===== src/rtl/ram2b_port_arbiter.sv =====
// Round-robin arbiter sharing a two-port RAM (two write, two async read ports)
// among NUM_REQ requesters; grants up to two hazard-free accesses per cycle.
module ram2b_port_arbiter #(
  parameter int WORD_SIZE = 16,
  parameter int MEM_SIZE  = 32,
  parameter int ADDR_SIZE = $clog2(MEM_SIZE),
  parameter int NUM_REQ   = 4
) (
  input  logic                          i_CLK,
  input  logic                          i_RST,
  input  logic [NUM_REQ-1:0]            i_req,
  input  logic [NUM_REQ-1:0]            i_we,
  input  logic [NUM_REQ*ADDR_SIZE-1:0]  i_addr,
  input  logic [NUM_REQ*WORD_SIZE-1:0]  i_wdata,
  output logic [NUM_REQ-1:0]            o_gnt,
  output logic [NUM_REQ-1:0]            o_rvalid,
  output logic [NUM_REQ*WORD_SIZE-1:0]  o_rdata,
  output logic                          o_write_en_A,
  output logic                          o_write_en_B,
  output logic                          o_read_en_A,
  output logic                          o_read_en_B,
  output logic [ADDR_SIZE-1:0]          o_write_addr_A,
  output logic [ADDR_SIZE-1:0]          o_write_addr_B,
  output logic [ADDR_SIZE-1:0]          o_read_addr_A,
  output logic [ADDR_SIZE-1:0]          o_read_addr_B,
  output logic [WORD_SIZE-1:0]          o_write_data_A,
  output logic [WORD_SIZE-1:0]          o_write_data_B,
  input  logic [WORD_SIZE-1:0]          i_read_data_A,
  input  logic [WORD_SIZE-1:0]          i_read_data_B
);

  localparam int PTR_W = (NUM_REQ > 1) ? $clog2(NUM_REQ) : 1;

  logic [PTR_W-1:0]             ptr_q, ptr_d;
  logic [NUM_REQ-1:0]           rvalid_q, rvalid_d;
  logic [NUM_REQ*WORD_SIZE-1:0] rdata_q, rdata_d;

  logic                 haveA, haveB, weA, weB, skipped;
  logic [PTR_W-1:0]     idxA, idxB, firstSkip, lastIdx;
  logic [ADDR_SIZE-1:0] addrA, addrB;
  logic [WORD_SIZE-1:0] dataA, dataB;
  logic [NUM_REQ-1:0]   gnt;
  int                   scanIdx;
  int                   nextIdx;

  // Circular scan from ptr: first requester takes slot A, the next one that
  // does not collide with slot A takes slot B; colliding ones are skipped.
  always_comb begin
    haveA     = 1'b0;
    haveB     = 1'b0;
    weA       = 1'b0;
    weB       = 1'b0;
    skipped   = 1'b0;
    idxA      = '0;
    idxB      = '0;
    firstSkip = '0;
    addrA     = '0;
    addrB     = '0;
    dataA     = '0;
    dataB     = '0;
    gnt       = '0;
    scanIdx   = 0;
    if (!i_RST) begin
      for (int i = 0; i < NUM_REQ; i++) begin
        scanIdx = int'(ptr_q) + i;
        if (scanIdx >= NUM_REQ) scanIdx = scanIdx - NUM_REQ;
        if (i_req[scanIdx]) begin
          if (!haveA) begin
            haveA        = 1'b1;
            idxA         = PTR_W'(scanIdx);
            weA          = i_we[scanIdx];
            addrA        = i_addr[scanIdx*ADDR_SIZE +: ADDR_SIZE];
            dataA        = i_wdata[scanIdx*WORD_SIZE +: WORD_SIZE];
            gnt[scanIdx] = 1'b1;
          end else if (!haveB) begin
            if ((i_addr[scanIdx*ADDR_SIZE +: ADDR_SIZE] == addrA) && (i_we[scanIdx] || weA)) begin
              if (!skipped) begin
                skipped   = 1'b1;
                firstSkip = PTR_W'(scanIdx);
              end
            end else begin
              haveB        = 1'b1;
              idxB         = PTR_W'(scanIdx);
              weB          = i_we[scanIdx];
              addrB        = i_addr[scanIdx*ADDR_SIZE +: ADDR_SIZE];
              dataB        = i_wdata[scanIdx*WORD_SIZE +: WORD_SIZE];
              gnt[scanIdx] = 1'b1;
            end
          end
        end
      end
    end
  end

  // A skipped requester becomes the head of the next scan so it cannot starve.
  always_comb begin
    lastIdx = haveB ? idxB : idxA;
    nextIdx = int'(lastIdx) + 1;
    if (nextIdx >= NUM_REQ) nextIdx = 0;
    ptr_d = ptr_q;
    if (skipped) ptr_d = firstSkip;
    else if (haveA) ptr_d = PTR_W'(nextIdx);
  end

  always_comb begin
    rvalid_d = '0;
    rdata_d  = rdata_q;
    if (haveA && !weA) begin
      rvalid_d[idxA]                        = 1'b1;
      rdata_d[idxA*WORD_SIZE +: WORD_SIZE]  = i_read_data_A;
    end
    if (haveB && !weB) begin
      rvalid_d[idxB]                        = 1'b1;
      rdata_d[idxB*WORD_SIZE +: WORD_SIZE]  = i_read_data_B;
    end
  end

  always_ff @(posedge i_CLK) begin
    if (i_RST) begin
      ptr_q    <= '0;
      rvalid_q <= '0;
      rdata_q  <= '0;
    end else begin
      ptr_q    <= ptr_d;
      rvalid_q <= rvalid_d;
      rdata_q  <= rdata_d;
    end
  end

  // Masking with reset drops a pulse that was already registered.
  assign o_gnt    = gnt;
  assign o_rvalid = rvalid_q & {NUM_REQ{~i_RST}};
  assign o_rdata  = rdata_q;

  assign o_write_en_A   = haveA & weA;
  assign o_read_en_A    = haveA & ~weA;
  assign o_write_addr_A = (haveA & weA)  ? addrA : '0;
  assign o_read_addr_A  = (haveA & ~weA) ? addrA : '0;
  assign o_write_data_A = (haveA & weA)  ? dataA : '0;

  assign o_write_en_B   = haveB & weB;
  assign o_read_en_B    = haveB & ~weB;
  assign o_write_addr_B = (haveB & weB)  ? addrB : '0;
  assign o_read_addr_B  = (haveB & ~weB) ? addrB : '0;
  assign o_write_data_B = (haveB & weB)  ? dataB : '0;

endmodule


===== config.mk =====
export PLATFORM = ihp-sg13g2
export DESIGN_NAME = ram2b_port_arbiter
export DESIGN_NICKNAME = d
export VERILOG_FILES = /design/src/rtl/ram2b_port_arbiter.sv
export SDC_FILE = /design/constraint.sdc
export NUM_CORES = 1
export LEC_CHECK = 0
export BUFFER_PORTS_ARGS = -buffer_cell sg13g2_buf_2
export CAP_MARGIN = 10
export CORE_ASPECT_RATIO = 1.75
export CORE_UTILIZATION = 51
export CTS_CLUSTER_DIAMETER = 150
export DETAILED_ROUTE_END_ITERATION = 7
export GPL_TIMING_DRIVEN = 1
export HOLD_SLACK_MARGIN = 0.1
export PLACE_DENSITY = 0.8
export SLEW_MARGIN = 10
export SYNTH_ARGS = -nofsm -noshare
export SYNTH_HDL_FRONTEND = slang
export SYNTH_SLANG_ARGS = --single-unit

===== constraint.sdc =====
create_clock -name i_CLK -period 2.8 [get_ports i_CLK]
set_input_delay 0.56 -clock i_CLK [delete_from_list [all_inputs] [get_ports i_CLK]]
set_output_delay 0.56 -clock i_CLK [all_outputs]
set_load 0.02 [all_outputs]

Word-level counts from Yosys, hierarchy flattened
Cells that the tools add are included.
- logic and storage cells: 289
- input bits: 126
- flip-flop bits (word level): 70
- bitwise logic cells: 12
- add/subtract/negate cells: 10
- eq/ne operators: 3
- mux-type cells: 211
- multipliers: 4
- reduce and logical (&&, ||, !) cells: 17
- shift-type cells: 12
- magnitude comparators: 17
- operators with widths (cell ; number):
    $mux W16 ; 22
    $mux W32 ; 8
    $shiftx A64 B32 Y16 ; 4
    $mux W5 ; 27
    $bwmux W64 ; 2
    $ge A32 B1 Y1 const B ; 4
    $lt A32 B4 Y1 const B ; 4
    $mul A32 B4 Y32 const B ; 4
    $mux W64 ; 2
    $shift A16 B34 Y64 const A ; 2
    $shiftx A16 B34 Y64 ; 2
    $shiftx A20 B32 Y5 ; 4
    $mux W1 ; 81
    $mux W2 ; 37
    $mux W4 ; 18
    $neg A6 Y34 ; 2
    $bmux W1 S2 ; 8
    $or A4 B4 Y4 ; 4
    $eq A5 B5 Y1 ; 3
    $demux W1 S2 ; 6
    $ge A3 B3 Y1 const B ; 4
    $sub A3 B3 Y4 const B ; 3
    $logic_and A1 B1 Y1 ; 11
    $add A2 B1 Y3 const B ; 2
    other kinds (11) ; 22

Logic depth before layout (Yosys ltp)
Gate-level depths: netlist of run 1.
- depth after elaboration: 28
- gate-level depth with buffers: 19
- mapped depth without buffers: 11

Least setup slack after synthesis of run 1
No wires, ideal clock.
- path kind: input to output
- from: in i_req[0]
- to: out o_write_addr_B[1]
- required time: 2.240 ns
- arrival: 2.494 ns
- slack: -0.254 ns
- stages on the path: 17
- cells stage by stage: buf_4 -> mux4_1 -> buf_4 -> inv_2 -> nor4_2 -> a21o_1 -> xnor2_1 -> nand4_1 -> buf_2 -> a221oi_1 -> buf_2 -> and2_1 -> buf_2 -> a221oi_1 -> nand2b_1 -> buf_2 -> nor2_1
- longest elaborated chain between the ends: 21
- elaborated cells between the ends (all ways): 83
- classes of those cells: eq/ne (3); mux (73); bitwise (1); reduce/logical (6)
- ends and longest elaborated chain (item ; line ; text):
    from (decl) ; 11 ; input logic [NUM_REQ-1:0] i_req,
    $bmux W1 S2 ; 67 ; if (i_req[scanIdx]) begin
    $mux W1 (implied by the code) (2 in a row) ; 67 ;
    $mux W5 or $mux W1 (tied branches) ; 67 ;
    $mux W5 or $mux W1 (tied branches) ; 63 ; if (!i_RST) begin
    $mux W5 (tied with other cells) ; 68 ; if (!haveA) begin
    $mux W5 (tied with other cells) ; 67 ;
    $mux W5 (tied with other cells) ; 63 ;
    $eq A5 B5 Y1 (tied with other cells) ; 76 ; if ((i_addr[scanIdx*ADDR_SIZE +: ADDR_SIZE] == addrA) && (i_we[scanIdx] || weA)) begin
    [... 4 more ...] ; -- ;
    $mux W1 ; 67 ;
    $mux W1 (on tied branches) ; 63, 76 ;
    $mux W1 ; 75 ; end else if (!haveB) begin
    $mux W1 ; 68 ;
    $mux W1 ; 67 ;
    $mux W1 ; 63 ;
    $and A1 B1 Y1 ; 143 ; assign o_write_addr_B = (haveB & weB) ? addrB : '0;
    $mux W5 * ; 143 ;
    to (decl) ; 23 ; output logic [ADDR_SIZE-1:0] o_write_addr_B,
Mark *: on every way between the ends. The rest lies on a longest branch, timed or not. The select of a mux whose other input is x is not followed.

Worst setup path after layout of run 1
- from: in i_req[3]
- to: out o_write_data_B[15]
- longest elaborated chain between the ends: 21
- elaborated cells between the ends (all ways): 83
- classes of those cells: eq/ne (3); mux (73); bitwise (1); reduce/logical (6)
- ends and longest elaborated chain (item ; line ; text):
    $bmux W1 S2 ; 67 ;
    $mux W1 (implied by the code) (2 in a row) ; 67 ;
    $mux W5 or $mux W1 (tied branches) ; 67 ;
    $mux W5 or $mux W1 (tied branches) ; 63 ;
    $mux W5 (tied with other cells) ; 68 ;
    $mux W5 (tied with other cells) ; 67 ;
    $mux W5 (tied with other cells) ; 63 ;
    $eq A5 B5 Y1 (tied with other cells) ; 76 ;
    [... 4 more ...] ; -- ;
    $mux W1 ; 67 ;
    $mux W1 (on tied branches) ; 63, 76 ;
    $mux W1 ; 75 ;
    $mux W1 ; 68 ;
    $mux W1 ; 67 ;
    $mux W1 ; 63 ;
    $and A1 B1 Y1 ; 145 ; assign o_write_data_B = (haveB & weB) ? dataB : '0;
    $mux W16 * ; 145 ;
    to (decl) ; 27 ; output logic [WORD_SIZE-1:0] o_write_data_B,
Marks and branches as above.

==> results of run 1 <==
[timing repair]
item / CTS / global route
setup buffers: 42 / 39
endpoints found under the setup margin: 58 / 128
endpoints found under the hold margin: 0 / 0
resized for setup: 66 / 58
pin swaps: 28 / 37
[routing by layer]
metal	global-route usage (%)	share of wire (%)	vias up	wire (µm)
Metal5	0	0.029	-	14
Metal4	3.02	14	4	6810
Metal3	19.3	39	842	18600
Metal2	38.1	47	4641	22800
Metal1	-	-	4677	-
[final timing paths]
path	startpoint	cells past startpoint	to
worst max-delay path	i_req[3]	20	o_write_data_B[15]
worst min-delay path	o_rdata[3]	1	o_rdata[3]
worst min register to register	o_rdata[3]	1	o_rdata[3]
worst max register to register	ptr_q[0]	28	ptr_q[1]
[power by group]
group / total (µW) / internal [µW] / switching [µW]
Sequential: 1850 / 1740 / 103
Combinational: 6680 / 3380 / 3300
Clock: 1220 / 864 / 361
[worst reg2reg max path: cells and delay by family (launching register included)]
family	cells	stage delay, ns
and+or+nand+nor	4	0.55
DFF	1	0.26
buffers and inverters	18	1.40
muxes	2	0.27
AOI/OAI and AO/OA	4	0.41
[cells in the mapped netlist, types with 5 or more instances]
cell | instances | area share [%]
mux4_1 | 21 | 5.5
nor4_1 | 9 | 0.67
inv_1 | 22 | 0.82
xnor2_1 | 9 | 0.90
a22oi_1 | 26 | 1.9
and2_1 | 15 | 0.94
buf_8 | 9 | 1.5
nor3_1 | 7 | 0.44
nand3_1 | 31 | 1.9
nor2_1 | 100 | 5.0
dfrbpq_1 | 70 | 24
nor2b_1 | 47 | 2.9
nand2_1 | 57 | 2.8
buf_4 | 8 | 0.80
a21oi_1 | 30 | 1.9
a221oi_1 | 50 | 5.0
or3_1 | 5 | 0.44
a21o_1 | 43 | 3.8
buf_2 | 23 | 1.4
mux2_1 | 203 | 25
nand2b_1 | 11 | 0.69
buf_1 | 59 | 2.9
and3_1 | 19 | 1.7
o21ai_1 | 65 | 4.1
[cell type report]
cell class	instances	area [µm²]	area share (%)
clock inverter	10	54.4	0.258
timing repair buffer	578	6070	28.8
multi-input combinational	770	10100	48.0
clock buffer	17	749	3.56
sequential	70	3430	16.3
tie	70	508	2.41
inverter	24	145	0.689
[registers in the layout, summed over array words and instances, names as in the netlist]
| register | count |
|---|---|
| o_rdata | 64 |
| rvalid_q | 4 |
| ptr_q | 2 |
[layout by cell type, fill, tap and decap left out, drive strengths merged, types with 15 or more instances in the layout]
master	instances
a21o	43
a21oi	30
a221oi	50
a22oi	26
and2	15
and3	20
buf	595
dfrbpq	70
inv	34
mux2	203
mux4	21
nand2	57
nand3	31
nor2	101
nor2b	48
o21ai	65
tiehi	70
[cell families (layout without fill, tap and decap cells)]
| kind of cell | Yosys count | in the layout |
|---|---|---|
| other cells | 1 | 70 |
| buf+inv | 126 | 629 |
| compound gates | 214 | 214 |
| mux | 224 | 224 |
| flops | 70 | 70 |
| simple gates | 321 | 321 |
| xor+xnor | 11 | 11 |
[metrics by stage]
step,utilization [%],instance area (µm²),hold slack (ns)
floorplan,-,15300,0.352
global placement,67.1,18700,0.299
detailed placement,67.1,18700,0.302
CTS,73.5,20500,0.309
global route,75.6,21100,0.317
finish,75.6,21100,0.306
==> impl_metrics.yaml, run 1 <==
global_route:
  overflow: 0
  grt_usage_pct: 14.5
  grt_pass1_vias: 9491
  antenna_found_initial: 0
  grt_pass1_wl_mm: 68.8
  grt_start_max_net_pins: 17
sta:
  max_freq_mhz: 298
  tns_ns: -17.88
  rsz0062_at_grt: "true"
  tightest_slew_ns: 0.353
  slew_violations: 0
  fin_skew_ns: 0.00404
  finalCriticalPeriod_ns: 3.35
  drv_fanout: 1
  finalSetupViolations: 65
  fin_crit_sh_pct: 120
  fin_ws_ns: -0.552
  final-hold-violation-count: 0
  relSlewSlack_pct: 85.9
setup_path:
  cp_num_buf_inv: 9
  startpoint_type: "primary input"
  crit_required_ns: 2.24
  end_kind: "output port"
  slowest_stage: "and2_2"
  slowest_delay_ns: 0.20
  path_delay_family: "buffers and inverters"
  cp_max_fo: 7
  crit_type: "primary input to output port"
  reg2reg_setup_slack_ns: -0.23
  cp.arrival_ns: 2.79
  path_cells: "buf_16 > buf_16 > nor2b_1 > a221oi_1 > buf_2 > buf_2 > buf_1 > or3_1 > nand3_1 > xor2_1 > nor4_2 > buf_1 > a221oi_1 > and2_2 > a221oi_1 > nand2b_2 > buf_8 > buf_2 > nor2_2 > buf_8"
routing:
  vias_per_cell: 6.60
  antenna_left: 0
  wl_per_cell_um: 31.3
  wirelength_mm: 48.2
  dr.pass1.iters: 5
  drc: 0
  drtIter0Drc: 1006
  via_count: 10200
synth:
  netlist_instances: 967
  ys_ff_latch: 70
  synth_flop_cell: "dfrbpq_1"
  synth-seq-area-share_pct: 23.6
  avgSynthCellArea_um2: 15.0
  yosys.area_share.xor_xnor_pct: 1.10
  muxShareOfSynthArea_pct: 30.8
  yosys_warnings: 1
  synth_comb_area_leader: "multiplexers"
  yosys.area_share.simple_pct: 19.3
  synth.cell_area_mm2: 0.0145
  synth_cell_types: 38
  synth_compound_gate_area_share_pct: 16.6
clock_network:
  cts_tree: "done"
  root_buffer: "buf_8"
  numClockSinks: 70
  path_clk_slew_ns: 0.03
  cts_buffers: 17
  htreeDepth: 4
  insertion_delay_ns: 0.29
  hold_buffers: 0
  clk_path_buf_depth: 2
power_and_ir_drop:
  p_leak_uw: 0.633
  ir_worst_vdd_mv: 7.40
  power.total_uw: 9750
  p_per_area_mw_per_mm2: 463
placed_design:
  gp_congestion: 0.590
  portBuffers: 253
  place_ws_ns: -0.395
  dp_hpwl_mm: 36.3
  dp_cells: 1444
floorplan:
  start_util_pct: 52.1
  rows: 58
  die_h_um: 258
  taps: 0
  coreArea_mm2: 0.0279
  io_pins: 254
  die-area_mm2: 0.0420
  fp.dieW_um: 163
status:
  status: "finished, violations left"
  violations: "max-fanout violations, negative setup slack"
final_layout:
  stdcell_count: 1539
  fillers: 1129
  final_layout_size_suffix_gt1_share_pct: 28.4
  fin_nets: 1657
  diodes: 0
  areaGrowthSynthToFinish_pct: 44.9
job:
  timing.max_cap.violations: 0
worst_hold_path:
  min_path_type: "register to register"
No activity file was read; power rests on OpenSTA's default activity.
==> inputs of run 2 (changes only) <==
CORE_UTILIZATION = 35   (was 51)
PLACE_DENSITY = default   (was 0.8)
RECOVER_POWER = 50   (was default)
==> run 2 against run 1 <==
The flow finishes with violations (negative setup slack). Utilization shrank 24 points. Clock power is essentially flat. Sequential share of layout area grew 0.095 points. First-iteration DRC count shrank 25%. Sequential power is essentially flat. Register-to-register slack gained 0.28 ns. Wire length shrank 4.3%. Cell area shrank 0.58%. Clock skew grew 0.0019 ns. Critical path type unchanged. Largest cell class unchanged. Highest routed layer unchanged.
==> impl_metrics.yaml, run 2 (same netlist as run 1, synthesis figures left out) <==
status:
  status: "finished, violations left"
  violations: "negative setup slack"
global_route:
  grt_start_max_net_pins: 9
  grt_pass1_wl_mm: 68.9
  overflow: 0
  antenna_found_initial: 0
  grt_usage_pct: 10.4
  grt_pass1_vias: 9564
sta:
  tightest_slew_ns: 0.401
  slew_violations: 0
  finalCriticalPeriod_ns: 3.19
  fin_ws_ns: -0.386
  max_freq_mhz: 314
  relSlewSlack_pct: 84.0
  rsz0062_at_grt: "true"
  tns_ns: -10.86
  drv_fanout: 0
  finalSetupViolations: 32
  final-hold-violation-count: 0
  fin_skew_ns: 0.00597
  fin_crit_sh_pct: 114
final_layout:
  fillers: 2359
  fin_nets: 1700
  final_cell_mix: "buf_1, buf_2, mux2_1"
  final_layout_size_suffix_gt1_share_pct: 24.5
  diodes: 0
  layout_commonest_cell: "buf_1"
  largest_reg_flops: 64
  finalCoreUtilization_pct: 51.6
  areaGrowthSynthToFinish_pct: 44.1
worst_hold_path:
  min_path_cells: 1
  hp-start: "o_rdata[36]"
  whs_endpoint: "o_rdata[36]"
  min_path_type: "register to register"
placed_design:
  dp_hpwl_mm: 38.3
  gp_congestion: 0.565
  portBuffers: 253
clock_network:
  cts_buffers: 25
  insertion_delay_ns: 0.29
  clk_path_buf_depth: 3
  cts_tree: "done"
  path_clk_slew_ns: 0.02
  hold_buffers: 0
  htreeDepth: 4
  numClockSinks: 70
  root_buffer: "buf_8"
power_and_ir_drop:
  switching_power_uw: 3640
  p_leak_uw: 1.39
  swShare_pct: 38.2
  power_frac_clock_pct: 12.9
  p_int_uw: 5890
  pwr-share-seq_pct: 19.3
  p_per_area_mw_per_mm2: 455
  ir_worst_vdd_mv: 9.91
  comb_power_share_pct: 67.8
setup_path:
  slowest_stage: "mux4_1"
  cp_max_fo: 8
  r2r_cells: 19
  r2r-start: "ptr_q[0]"
  reg2reg_setup_slack_ns: 0.05
  cp_num_buf_inv: 6
  end_kind: "output port"
  startpoint_type: "primary input"
  slowest_delay_ns: 0.24
  r2r-end: "o_rdata[46]"
  path_delay_family: "simple AND/OR/NAND/NOR gates"
  path_cells: "buf_4 > nor2b_2 > mux4_1 > buf_2 > a21oi_2 > xnor2_1 > nor2_1 > nand4_1 > a221oi_1 > and2_1 > buf_1 > a221oi_1 > nand2b_1 > buf_8 > buf_16 > nor2_2 > buf_8"
  crit_type: "primary input to output port"
  crit_required_ns: 2.24
  cp.arrival_ns: 2.63
routing:
  antenna_left: 0
  via_count: 9764
  dr.pass1.iters: 7
  drc: 0
  drtIter0Drc: 757
  wirelength_mm: 46.1
  vias_per_cell: 6.19
  wl_per_cell_um: 29.2
floorplan:
  die-area_mm2: 0.0576
  rows: 70
  taps: 0
  fp.dieW_um: 189
  io_pins: 254
  coreArea_mm2: 0.0406
  start_util_pct: 35.8
  die_h_um: 305
job:
  timing.max_cap.violations: 0
run 2: power by group through the flow:
stage	registers (µW)	logic, µW	clock network [µW]
floorplan	1940	3740	0
global placement	1850	5720	0
detailed placement	1850	5780	0
CTS	1840	6140	1240
global route	1860	6940	1290
finish	1840	6460	1240
run 2: worst max path at each step:
| stage | start | end | slack [ns] | cells past startpoint |
|---|---|---|---|---|
| final | i_req[3] | o_write_data_B[2] | -0.39 | 17 |
| after global routing | i_req[1] | o_write_data_B[8] | -0.52 | 19 |
| after CTS | i_req[1] | o_write_data_B[0] | -0.30 | 17 |
| after detailed placement | i_req[1] | o_write_data_B[3] | -0.54 | 15 |
| after global placement | i_req[1] | o_write_data_B[3] | -0.50 | 15 |
| after floorplan | i_req[1] | o_write_en_B | -0.21 | 16 |
run 2: what timing repair did:
item | CTS | global route
pin swaps | 30 | 39
setup buffers | 44 | 39
gates cloned | 0 | 0
endpoints found under the setup margin | 43 | 119
endpoints found under the hold margin | 0 | 0
gates resized for setup | 44 | 61
run 2: layer usage:
metal | global-route usage (%) | wire, µm | vias up
Metal4 | 0.960 | 3590 | 4
Metal3 | 14.3 | 18600 | 484
Metal5 | 0 | 22 | -
Metal2 | 27.9 | 23900 | 4530
Metal1 | - | - | 4746
run 2: per-stage QoR:
| step | setup WS [ns] | area (µm²) | hold WS, ns | std cells | power [µW] |
|---|---|---|---|---|---|
| final | -0.386 | 21000 | 0.306 | 1578 | 9540 |
| after global routing | -0.518 | 21000 | 0.315 | 1578 | 10100 |
| after CTS | -0.298 | 20600 | 0.309 | 1556 | 9220 |
| after detailed placement | -0.537 | 19100 | 0.303 | 1484 | 7630 |
| after global placement | -0.504 | 19100 | 0.300 | 1484 | 7570 |
| after floorplan | -0.209 | 15300 | 0.352 | 1036 | 5680 |
run 2: worst register-to-register path, delay by kind of cell (launching register included):
family,cells,stage delay (ns)
DFF,1,0.19
buffers and inverters,10,1.00
and+or+nand+nor,4,0.64
AOI/OAI and AO/OA,4,0.56
muxes,1,0.25
run 2: area by class of cell:
class                      instances  area [µm²]  area share [%]
sequential                        70        3430            16.4
timing repair buffer             613        5970            28.5
inverter                          24         165           0.788
multi-input combinational        770       10100            48.1
tie                               70         508            2.42
clock buffer                      25         764            3.65
clock inverter                     6        32.7           0.156
==> inputs of run 3 (changes only) <==
CELL_PAD_IN_SITES_DETAIL_PLACEMENT = 1   (was default)
CELL_PAD_IN_SITES_GLOBAL_PLACEMENT = 2   (was default)
CORE_UTILIZATION = 31   (was 35)
PLACE_DENSITY = 0.89   (was default)
==> run 3 against run 2 <==
The flow still finishes with violations (negative setup slack). First-iteration DRC count decreased by 22%. Cell area is 3.7% higher. Sequential power hardly changed. Count of clock-buffer cells in the layout stayed put. Wire length up 13%. Via count decreased by 0.84%. Clock power is 42% higher. Power rose by 9.9%.
==> impl_metrics.yaml, run 3 (same netlist as run 1, synthesis figures left out) <==
status:
  status: "finished, violations left"
  violations: "negative setup slack"
sta:
  drv_fanout: 0
  tightest_slew_ns: 0.429
  relSlewSlack_pct: 82.9
  fin_ws_ns: -0.521
  slew_violations: 0
  fin_crit_sh_pct: 119
  fin_skew_ns: 0.00556
  max_freq_mhz: 301
  finalSetupViolations: 97
  final-hold-violation-count: 0
  rsz0062_at_grt: "true"
  finalCriticalPeriod_ns: 3.32
clock_network:
  cts_buffers: 25
  clk_path_buf_depth: 3
  insertion_delay_ns: 0.23
  path_clk_slew_ns: 0.02
  htreeDepth: 4
  root_buffer: "buf_16"
  cts_tree: "done"
  numClockSinks: 70
final_layout:
  finalCoreUtilization_pct: 46.9
  areaGrowthSynthToFinish_pct: 49.4
  final_cell_mix: "buf_1, buf_2, mux2_1"
  diodes: 0
  fillers: 3344
  stdcell_count: 1586
  fin_nets: 1708
  final_layout_size_suffix_gt1_share_pct: 25.7
  largest_reg_flops: 64
  layout_commonest_cell: "buf_1"
setup_path:
  startpoint_type: "primary input"
  crit_required_ns: 2.24
  cp_max_fo: 8
  end_kind: "output port"
  cp.arrival_ns: 2.76
  crit_type: "primary input to output port"
routing:
  wirelength_mm: 52.2
  drc: 0
  wl_per_cell_um: 32.9
  via_count: 9682
  drtIter0Drc: 591
  antenna_left: 0
  dr.pass1.iters: 5
  vias_per_cell: 6.10
power_and_ir_drop:
  p_leak_uw: 1.53
  ir_worst_vdd_mv: 9.55
  p_per_area_mw_per_mm2: 483
floorplan:
  die_h_um: 322
  coreArea_mm2: 0.0463
  taps: 0
  io_pins: 254
  fp.dieW_um: 199
  start_util_pct: 31.4
  rows: 75
  die-area_mm2: 0.0639
global_route:
  grt_pass1_wl_mm: 76.2
  overflow: 0
  grt_start_max_net_pins: 9
  grt_usage_pct: 10.4
  grt_pass1_vias: 10000
  antenna_found_initial: 0
placed_design:
  gp_congestion: 0.575
  portBuffers: 253
  dp_cells: 1482
  dp_hpwl_mm: 41.2
  place_ws_ns: -0.534
job:
  timing.max_cap.violations: 0
worst_hold_path:
  min_path_type: "register to register"
run 3: repair_timing:
action | in CTS | in global routing
pin swaps | 43 | 63
endpoints found under the setup margin | 105 | 128
hold buffers | 0 | 0
setup buffers | 79 | 33
resized for setup | 93 | 45
run 3: stage by stage:
stage,hold slack (ns),TNS (ns),instance area [µm²],power (µW)
detailed placement,0.301,-33.56,19100,7760
finish,0.311,-23.00,21700,10500
CTS,0.307,-12.38,21600,10200
floorplan,0.352,-4.27,15300,5680
global route,0.316,-33.16,21700,11000
global placement,0.298,-25.21,19100,7630
run 3: worst max-delay path: stages:
cell,delay (ns)
buf_16,0.05
nor2b_2,0.12
mux4_1,0.26
buf_2,0.12
buf_2,0.09
buf_1,0.08
a21o_1,0.11
xnor2_1,0.13
nand4_1,0.13
buf_2,0.12
a221oi_1,0.17
buf_1,0.11
and2_2,0.12
a221oi_1,0.08
nand2b_1,0.12
buf_8,0.12
buf_16,0.09
nor2_2,0.08
buf_8,0.09
run 3: per-layer routing:
layer | global-route usage [%] | routed length, µm
Metal3 | 14.1 | 20300
Metal4 | 0.664 | 2880
Metal2 | 28.5 | 29000
Metal5 | 0 | 1
run 3: cell type report:
type	count	area, µm²	share of cell area, %
clock inverter	6	32.7	0.150
sequential	70	3430	15.8
tie	70	508	2.34
timing repair buffer	621	6360	29.3
inverter	24	163	0.752
multi-input combinational	770	10100	46.4
clock buffer	25	1130	5.22
run 3: worst paths after layout:
path | slack [ns] | cells past startpoint | end | from
setup / recovery | -0.52 | 19 | o_write_data_B[13] | i_req[1]
hold / removal | 0.31 | 1 | o_rdata[34] | o_rdata[34]
setup reg to reg | -0.09 | 20 | o_rdata[2] | ptr_q[0]
hold reg to reg | 0.31 | 1 | o_rdata[34] | o_rdata[34]
run 3: where the power goes:
part | internal [µW] | switching, µW | total [µW]
sequential | 1750 | 94.0 | 1840
clock | 1300 | 456 | 1760
combinational | 3490 | 3400 | 6880
total | 6530 | 3950 | 10500
